--- src/rtl/multi_vu_meter.sv ---
// -----------------------------------------------------------------------------
// multi_vu_meter
//
// Multi-channel VU meter core. A tagged, offset-binary sample stream from the
// ADC front end is full-wave rectified and reduced per channel to a windowed
// peak level. Each channel also keeps a peak-hold marker that is held for a
// number of windows and then decays. One operator-selected channel is
// quantised onto an LEDS-wide bar graph, optionally with a peak dot.
//
// Ports
//   clk          : single clock, all logic in this domain
//   rst          : asynchronous active-high reset
//   sample_valid : accept sample_ch/sample_data on this edge
//   sample_ch    : channel tag; tags >= CHANNELS are ignored
//   sample_data  : raw offset-binary ADC code
//   disp_sel     : channel shown on leds; >= CHANNELS blanks the display
//   mode         : 0 = bar, 1 = bar plus peak dot
//   leds         : registered bar pattern, bit 0 is the lowest LED
//   frame_done   : one-cycle pulse after any channel completes a window
//   frame_ch     : channel that completed; valid while frame_done is high
// -----------------------------------------------------------------------------
module multi_vu_meter #(
    parameter int CHANNELS = 2,
    parameter int DATA_W   = 12,
    parameter int LEDS     = 8,
    parameter int WINDOW   = 512,
    parameter int HOLD     = 16,
    parameter int DECAY_SH = 3,
    localparam int CH_W    = (CHANNELS > 1) ? $clog2(CHANNELS) : 1
) (
    input  logic              clk,
    input  logic              rst,
    input  logic              sample_valid,
    input  logic [CH_W-1:0]   sample_ch,
    input  logic [DATA_W-1:0] sample_data,
    input  logic [CH_W-1:0]   disp_sel,
    input  logic              mode,
    output logic [LEDS-1:0]   leds,
    output logic              frame_done,
    output logic [CH_W-1:0]   frame_ch
);

    localparam int MAG_W  = DATA_W - 1;
    localparam int WC_W   = (WINDOW > 1) ? $clog2(WINDOW) : 1;
    localparam int HC_W   = (HOLD > 0) ? $clog2(HOLD + 1) : 1;
    // LEDS <= 16, so a count of 0..LEDS always fits in five bits.
    localparam int CNT_W  = 5;
    localparam int PROD_W = MAG_W + CNT_W;

    localparam logic [MAG_W-1:0] MAG_ZERO  = {MAG_W{1'b0}};
    localparam logic [MAG_W-1:0] MAG_ONE   = MAG_W'(1'b1);
    localparam logic [WC_W-1:0]  WC_ZERO   = {WC_W{1'b0}};
    localparam logic [WC_W-1:0]  WC_ONE    = WC_W'(1'b1);
    localparam logic [WC_W-1:0]  WIN_LAST  = WC_W'(WINDOW - 1);
    localparam logic [HC_W-1:0]  HC_ZERO   = {HC_W{1'b0}};
    localparam logic [HC_W-1:0]  HC_ONE    = HC_W'(1'b1);
    localparam logic [HC_W-1:0]  HOLD_INIT = HC_W'(HOLD);
    localparam logic [CH_W:0]    CH_LIMIT  = (CH_W + 1)'(CHANNELS);
    localparam logic [CH_W-1:0]  CH_ZERO   = {CH_W{1'b0}};
    localparam logic [CNT_W-1:0] CNT_ZERO  = {CNT_W{1'b0}};

    // Full-wave rectify around the midpoint. Above the midpoint the low bits
    // already equal d - mid; below it, mid - 1 - d is the bitwise inverse of
    // the low bits, so no subtractor is needed.
    function automatic logic [MAG_W-1:0] rectify(input logic [DATA_W-1:0] d);
        if (d[DATA_W-1]) begin
            rectify = d[MAG_W-1:0];
        end else begin
            rectify = ~d[MAG_W-1:0];
        end
    endfunction

    // Number of lit LEDs for a magnitude: (x * (LEDS+1)) >> MAG_W.
    function automatic logic [CNT_W-1:0] quantise(input logic [MAG_W-1:0] x);
        quantise = CNT_W'((PROD_W'(x) * PROD_W'(LEDS + 1)) >> MAG_W);
    endfunction

    // Decayed peak: drop by max(1, peak >> DECAY_SH), floor at zero, but never
    // below the level of the window just completed.
    function automatic logic [MAG_W-1:0] decay_target(input logic [MAG_W-1:0] peak,
                                                      input logic [MAG_W-1:0] win_max);
        logic [MAG_W-1:0] step;
        logic [MAG_W-1:0] dropped;
        step = peak >> DECAY_SH;
        if (step == MAG_ZERO) begin
            step = MAG_ONE;
        end else begin
            step = step;
        end
        if (peak > step) begin
            dropped = peak - step;
        end else begin
            dropped = MAG_ZERO;
        end
        if (win_max > dropped) begin
            decay_target = win_max;
        end else begin
            decay_target = dropped;
        end
    endfunction

    // Per-channel state
    logic [MAG_W-1:0] run_max_r  [CHANNELS];
    logic [MAG_W-1:0] level_r    [CHANNELS];
    logic [MAG_W-1:0] peak_r     [CHANNELS];
    logic [WC_W-1:0]  win_cnt_r  [CHANNELS];
    logic [HC_W-1:0]  hold_cnt_r [CHANNELS];

    logic              frame_done_r;
    logic [CH_W-1:0]   frame_ch_r;
    logic [LEDS-1:0]   leds_r;

    // Sample path
    logic              sample_ok_s;
    logic [CH_W-1:0]   idx_s;
    logic [MAG_W-1:0]  mag_s;
    logic [MAG_W-1:0]  new_max_s;
    logic              win_end_s;
    logic [MAG_W-1:0]  peak_nxt_s;
    logic [HC_W-1:0]   hold_nxt_s;

    // Display path
    logic              disp_ok_s;
    logic [CH_W-1:0]   didx_s;
    logic [CNT_W-1:0]  lvl_cnt_s;
    logic [CNT_W-1:0]  pk_cnt_s;
    logic [LEDS-1:0]   bar_s;
    logic [LEDS-1:0]   dot_s;
    logic [LEDS-1:0]   leds_nxt_s;

    // Rectify the incoming sample and work out the channel's next window/peak state.
    always_comb begin
        sample_ok_s = sample_valid && ({1'b0, sample_ch} < CH_LIMIT);
        // Invalid tags are parked on channel 0 only so the array read stays in range;
        // sample_ok_s gates every write.
        if (sample_ok_s) begin
            idx_s = sample_ch;
        end else begin
            idx_s = CH_ZERO;
        end
        mag_s = rectify(sample_data);
        if (mag_s > run_max_r[idx_s]) begin
            new_max_s = mag_s;
        end else begin
            new_max_s = run_max_r[idx_s];
        end
        win_end_s  = (win_cnt_r[idx_s] == WIN_LAST);
        peak_nxt_s = peak_r[idx_s];
        hold_nxt_s = hold_cnt_r[idx_s];
        if (new_max_s >= peak_r[idx_s]) begin
            peak_nxt_s = new_max_s;
            hold_nxt_s = HOLD_INIT;
        end else if (hold_cnt_r[idx_s] != HC_ZERO) begin
            hold_nxt_s = hold_cnt_r[idx_s] - HC_ONE;
        end else begin
            peak_nxt_s = decay_target(peak_r[idx_s], new_max_s);
        end
    end

    // Per-channel window accumulation, level capture and peak tracking.
    always_ff @(posedge clk or posedge rst) begin
        if (rst) begin
            for (int c = 0; c < CHANNELS; c++) begin
                run_max_r[c]  <= MAG_ZERO;
                level_r[c]    <= MAG_ZERO;
                peak_r[c]     <= MAG_ZERO;
                win_cnt_r[c]  <= WC_ZERO;
                hold_cnt_r[c] <= HC_ZERO;
            end
        end else if (sample_ok_s) begin
            if (win_end_s) begin
                level_r[idx_s]    <= new_max_s;
                run_max_r[idx_s]  <= MAG_ZERO;
                win_cnt_r[idx_s]  <= WC_ZERO;
                peak_r[idx_s]     <= peak_nxt_s;
                hold_cnt_r[idx_s] <= hold_nxt_s;
            end else begin
                run_max_r[idx_s]  <= new_max_s;
                win_cnt_r[idx_s]  <= win_cnt_r[idx_s] + WC_ONE;
            end
        end
    end

    // Window-complete pulse and the channel that produced it.
    always_ff @(posedge clk or posedge rst) begin
        if (rst) begin
            frame_done_r <= 1'b0;
            frame_ch_r   <= CH_ZERO;
        end else begin
            frame_done_r <= sample_ok_s && win_end_s;
            if (sample_ok_s && win_end_s) begin
                frame_ch_r <= sample_ch;
            end
        end
    end

    // Quantise the selected channel into a bar, plus a dot at the peak position.
    always_comb begin
        disp_ok_s = ({1'b0, disp_sel} < CH_LIMIT);
        if (disp_ok_s) begin
            didx_s = disp_sel;
        end else begin
            didx_s = CH_ZERO;
        end
        lvl_cnt_s = quantise(level_r[didx_s]);
        pk_cnt_s  = quantise(peak_r[didx_s]);
        bar_s     = {LEDS{1'b0}};
        dot_s     = {LEDS{1'b0}};
        for (int i = 0; i < LEDS; i++) begin
            bar_s[i] = (CNT_W'(i) < lvl_cnt_s);
            // Dot sits on LED count-1; a count of zero never matches i+1.
            dot_s[i] = mode && (pk_cnt_s != CNT_ZERO) && (pk_cnt_s == CNT_W'(i + 1));
        end
        if (disp_ok_s) begin
            leds_nxt_s = bar_s | dot_s;
        end else begin
            leds_nxt_s = {LEDS{1'b0}};
        end
    end

    // Display register so leds is a clean flop output.
    always_ff @(posedge clk or posedge rst) begin
        if (rst) begin
            leds_r <= {LEDS{1'b0}};
        end else begin
            leds_r <= leds_nxt_s;
        end
    end

    assign leds       = leds_r;
    assign frame_done = frame_done_r;
    assign frame_ch   = frame_ch_r;

endmodule

--- config.mk ---
export PLATFORM = asap7
export DESIGN_NAME = multi_vu_meter
export DESIGN_NICKNAME = d
export VERILOG_FILES = /design/src/rtl/multi_vu_meter.sv
export SDC_FILE = /design/constraint.sdc
export NUM_CORES = 1
export LEC_CHECK = 0
export BUFFER_PORTS_ARGS = -buffer_cell BUFx2_ASAP7_75t_R
export CAP_MARGIN = 20
export CORE_MARGIN = 2.5
export CORE_UTILIZATION = 50
export CORNER = TC
export DETAILED_ROUTE_END_ITERATION = 10
export HOLD_SLACK_MARGIN = 2.0
export PLACE_DENSITY = 0.72
export SLEW_MARGIN = 20
export SYNTH_ARGS = -nofsm -noshare
export SYNTH_HDL_FRONTEND = slang
export SYNTH_SLANG_ARGS = --single-unit
--- constraint.sdc ---
# times in ps, capacitances in fF
create_clock -name clk -period 810 [get_ports clk]
set_clock_uncertainty 5 [all_clocks]
set_input_delay 40.5 -clock clk [delete_from_list [all_inputs] [get_ports clk]]
set_output_delay 40.5 -clock clk [all_outputs]
set_load 1 [all_outputs]
==> impl_results.md <==
* Most used DFF post-synth: DFFASRHQNx1
* Starting density of the core at 0.516
* Unique cell type count in the Yosys netlist at 49
* Type of destination of the critical path: flip-flop
* Reg2Reg Launch Point: peak_r[16]
* Fillers at 1244
* M4 layer usage reported by global route at 0.0146
* DR DRC count at 0
* TritonCTS clock tree: built
* Sw Share at 0.398
* Overall power at 670 uW
* Count of standard-cell rows at 56
* Remaining antenna violation count at 0
* Combinational power share at 0.493
* Max Buffers Root-to-Sink at 2
* Crit path from: peak_r[16]
* Floorplan core area at 234 sq um
* Gate count after technology mapping at around 880
* Post-synthesis register bit count at 104
* Per-cell routed wire length at 2.40 microns
* Post-synth top area cell: DFFASRHQNx1
* Post-layout min period at 705 ps
* Skew-Pair Late Insertion Delay at ~71 ps
* Portion of the post-synthesis area used by sequential elements at 0.326
* Setup-failing EPs final at 0
* Status: finished, final reports clean
* Global router's overall resource usage at 0.0740
* Final core occ at 0.557
* Die Y-Extent at 20.6 microns
* Internal power at 403 uW
* HPWL reported at the end of detailed placement at between 1.5 and 2 mm
* Count of input and output buffers at 27
* Area grow syn2layout at 8.01%
* Area share of the leading cell type in the synthesized netlist at 0.326
* WL final at 2.64 mm
* H-tree levels at 3
* Critical path start-end classification: flip-flop to flip-flop
* Wire length of the first global-routing pass at ~4.2 mm
* Data required time of the critical path at 856 ps
* 1st-pass router iterations at 4
* Total gr overflow at 0
* Kind of start point of the critical path: flip-flop
* Yosys Warn Count at 1
* Worst vdd ir at roughly 0.0026 V
* Share of async-settable or async-resettable flops after synthesis at 1.00
* Final total negative setup slack at 0 ps
* Leading post-synthesis cells by cell area: DFFASRHQNx1, AND2x2, AO21x1, NAND2x1, XNOR2x2
* Global routing M2 resource utilization at 0.177
* Width of the chip at 20.6 microns
* Static leakage power at approximately 0.11 uW
* Kind of path behind the tightest hold check: primary input to flip-flop
* Proportion of layout cells with a drive suffix above 1 at 0.327
* Total count of max-transition violations in the final report at 0
* Area of the die at 422 sq um
* Max-cap violation count at 0
* Clock network fraction of total power at 0.134
* Arrival time at the worst endpoint at about 750 ps
* Number of global-route vias before repair at 7714
* Pin count of the biggest net entering global routing at 67
* Average cell area after synthesis at approximately 0.14 sq um
* Number of vias in the routed layout at just under 9000
* Slew Limit Headroom at 0.204
* Power density over the cells at 5130 mW/mm^2
* Final #Nets at 1007
* Switching power of the nets at 267 uW
* Share of the clock period used by the worst path at 0.871
* Relative contribution of sequential cells to total power at 0.374
* TritonCTS buffer count at 9
* Ports at 28
* Post-detailed-route via-to-cell ratio at 7.93
* Start point of the worst min-delay path: mode
* Count of clock tree sinks at between 100 and 150
* Post-synthesis instance area at 121 sq um
* Placer congestion estimate at 0.591
* Max Freq at 1420 MHz
* Transition time at the pin with the least slew margin at 255 ps
* Most used routing layer: M2
* CP max FO at 9
* Number of antenna repair diodes at 0
* Cell chosen for the clock root: BUFx4
* DR iter-0 viols at 186
* Clock transition at the registers of the reported paths at 33 ps
* Most used cells in the layout excluding fill and tap cells: DFFASRHQNx1, TIEHIx1, AND2x2, AO21x1, NAND2x1
* Setup repair after global routing missed its margin: false
* M3 usage in global routing at 0.154
* Number of failing hold endpoints at the final stage at 0
[Yosys cell counts (13+ instances only)]
master / count
DFFASRHQNx1: 104
AND2x2: 79
AO21x1: 79
NAND2x1: 77
AND3x1: 53
OA21x2: 46
XNOR2x2: 41
BUFx2: 38
INVx1: 38
OR3x1: 36
AOI21x1: 32
OAI22x1: 25
NOR2x1: 21
OR2x2: 21
MAJx2: 15
AO22x1: 14
OA211x2: 14
OAI21x1: 14
XOR2x2: 14
OR4x1: 13
[layer usage]
metal / vias to the layer above / routed length (microns)
M7: - / 0
M6: 0 / 0
M5: 0 / 48
M4: 48 / 246
M3: 483 / 1350
M2: 4949 / 997
M1: 3255 / -
[through the flow]
stage,hold slack [ps],area [sq um],worst slack [ps],instances
final,7.05,131,105,1102
after global routing,4.34,131,90.9,1102
after CTS,4.49,131,113,1102
after detailed placement,51.9,128,60.2,1084
after global placement,51.4,128,64.7,1084
after floorplan,49.9,125,128,982
[registers in the layout (all words and copies together), names as in the netlist]
| register | flops |
|---|---|
| frame_ch | 1 |
| frame_done | 1 |
| hold_cnt_r | 10 |
| leds | 8 |
| level_r | 22 |
| peak_r | 22 |
| run_max_r | 22 |
| win_cnt_r | 18 |
[what timing repair did]
item / CTS / global route
resized for setup: 0 / 0
hold buffers: 2 / 0
setup buffers: 0 / 0
endpoints found under the hold margin: 38 / 0
[area by class of cell]
class	count	area, sq um	area share
Inverter	39	1.75	0.0134
Timing Repair Buffer	40	3.19	0.0244
Multi-Input combinational cell	687	75.8	0.581
Clock buffer	10	1.12	0.00860
Clock inverter	6	1.46	0.0112
Tap cell	112	3.27	0.0250
Tie cell	104	4.55	0.0348
Sequential cell	104	39.4	0.302
[cells by family (layout without fill, tap and decap cells)]
| family | after synthesis | in the layout | share of synthesized area |
|---|---|---|---|
| and+or+nand+nor | 327 | 327 | 0.247 |
| AOI/OAI and AO/OA | 285 | 285 | 0.283 |
| DFF | 104 | 104 | 0.326 |
| buffers and inverters | 87 | 95 | 0.0464 |
| xor gates and xnor gates | 56 | 56 | 0.0744 |
| adders and majority gates | 19 | 19 | 0.0230 |
| other | 1 | 104 | 0.000362 |
[power groups by stage]
stage               clock network, uW  logic (uW)  registers, uW
floorplan                           0         295            252
global placement                    0         327            255
detailed placement                  0         328            256
CTS                              90.9         329            251
global route                     94.8         344            254
finish                           89.6         330            250
[path summary, 6_finish.rpt]
check                      cells after the start       endpoint  slack, ps
setup reg to reg                              18      peak_r[8]        105
setup / recovery                              18      peak_r[8]        105
max in group asynchronous                      5  run_max_r[13]        628
hold reg to reg                                1       frame_ch         50
min in group asynchronous                      4        leds[6]         15
hold / removal                                 3        leds[4]          7
[critical path: stages, from the launching register on]
cell and delay, ps:
DFFASRHQNx1 90, AND4x1 40, AO32x1 30, AO31x2 29, AND2x2 27, FAx1 18, INVx1 23, MAJx2 30
AO21x1 26, NOR2x1 17, OR4x1 42, NAND2x1 23, XNOR2x2 40, OR4x1 48, OA221x2 37, AO32x1 42
NAND3x1 50, OA22x2 40, OA211x2 26
No activity file was read; power rests on OpenSTA's default activity.
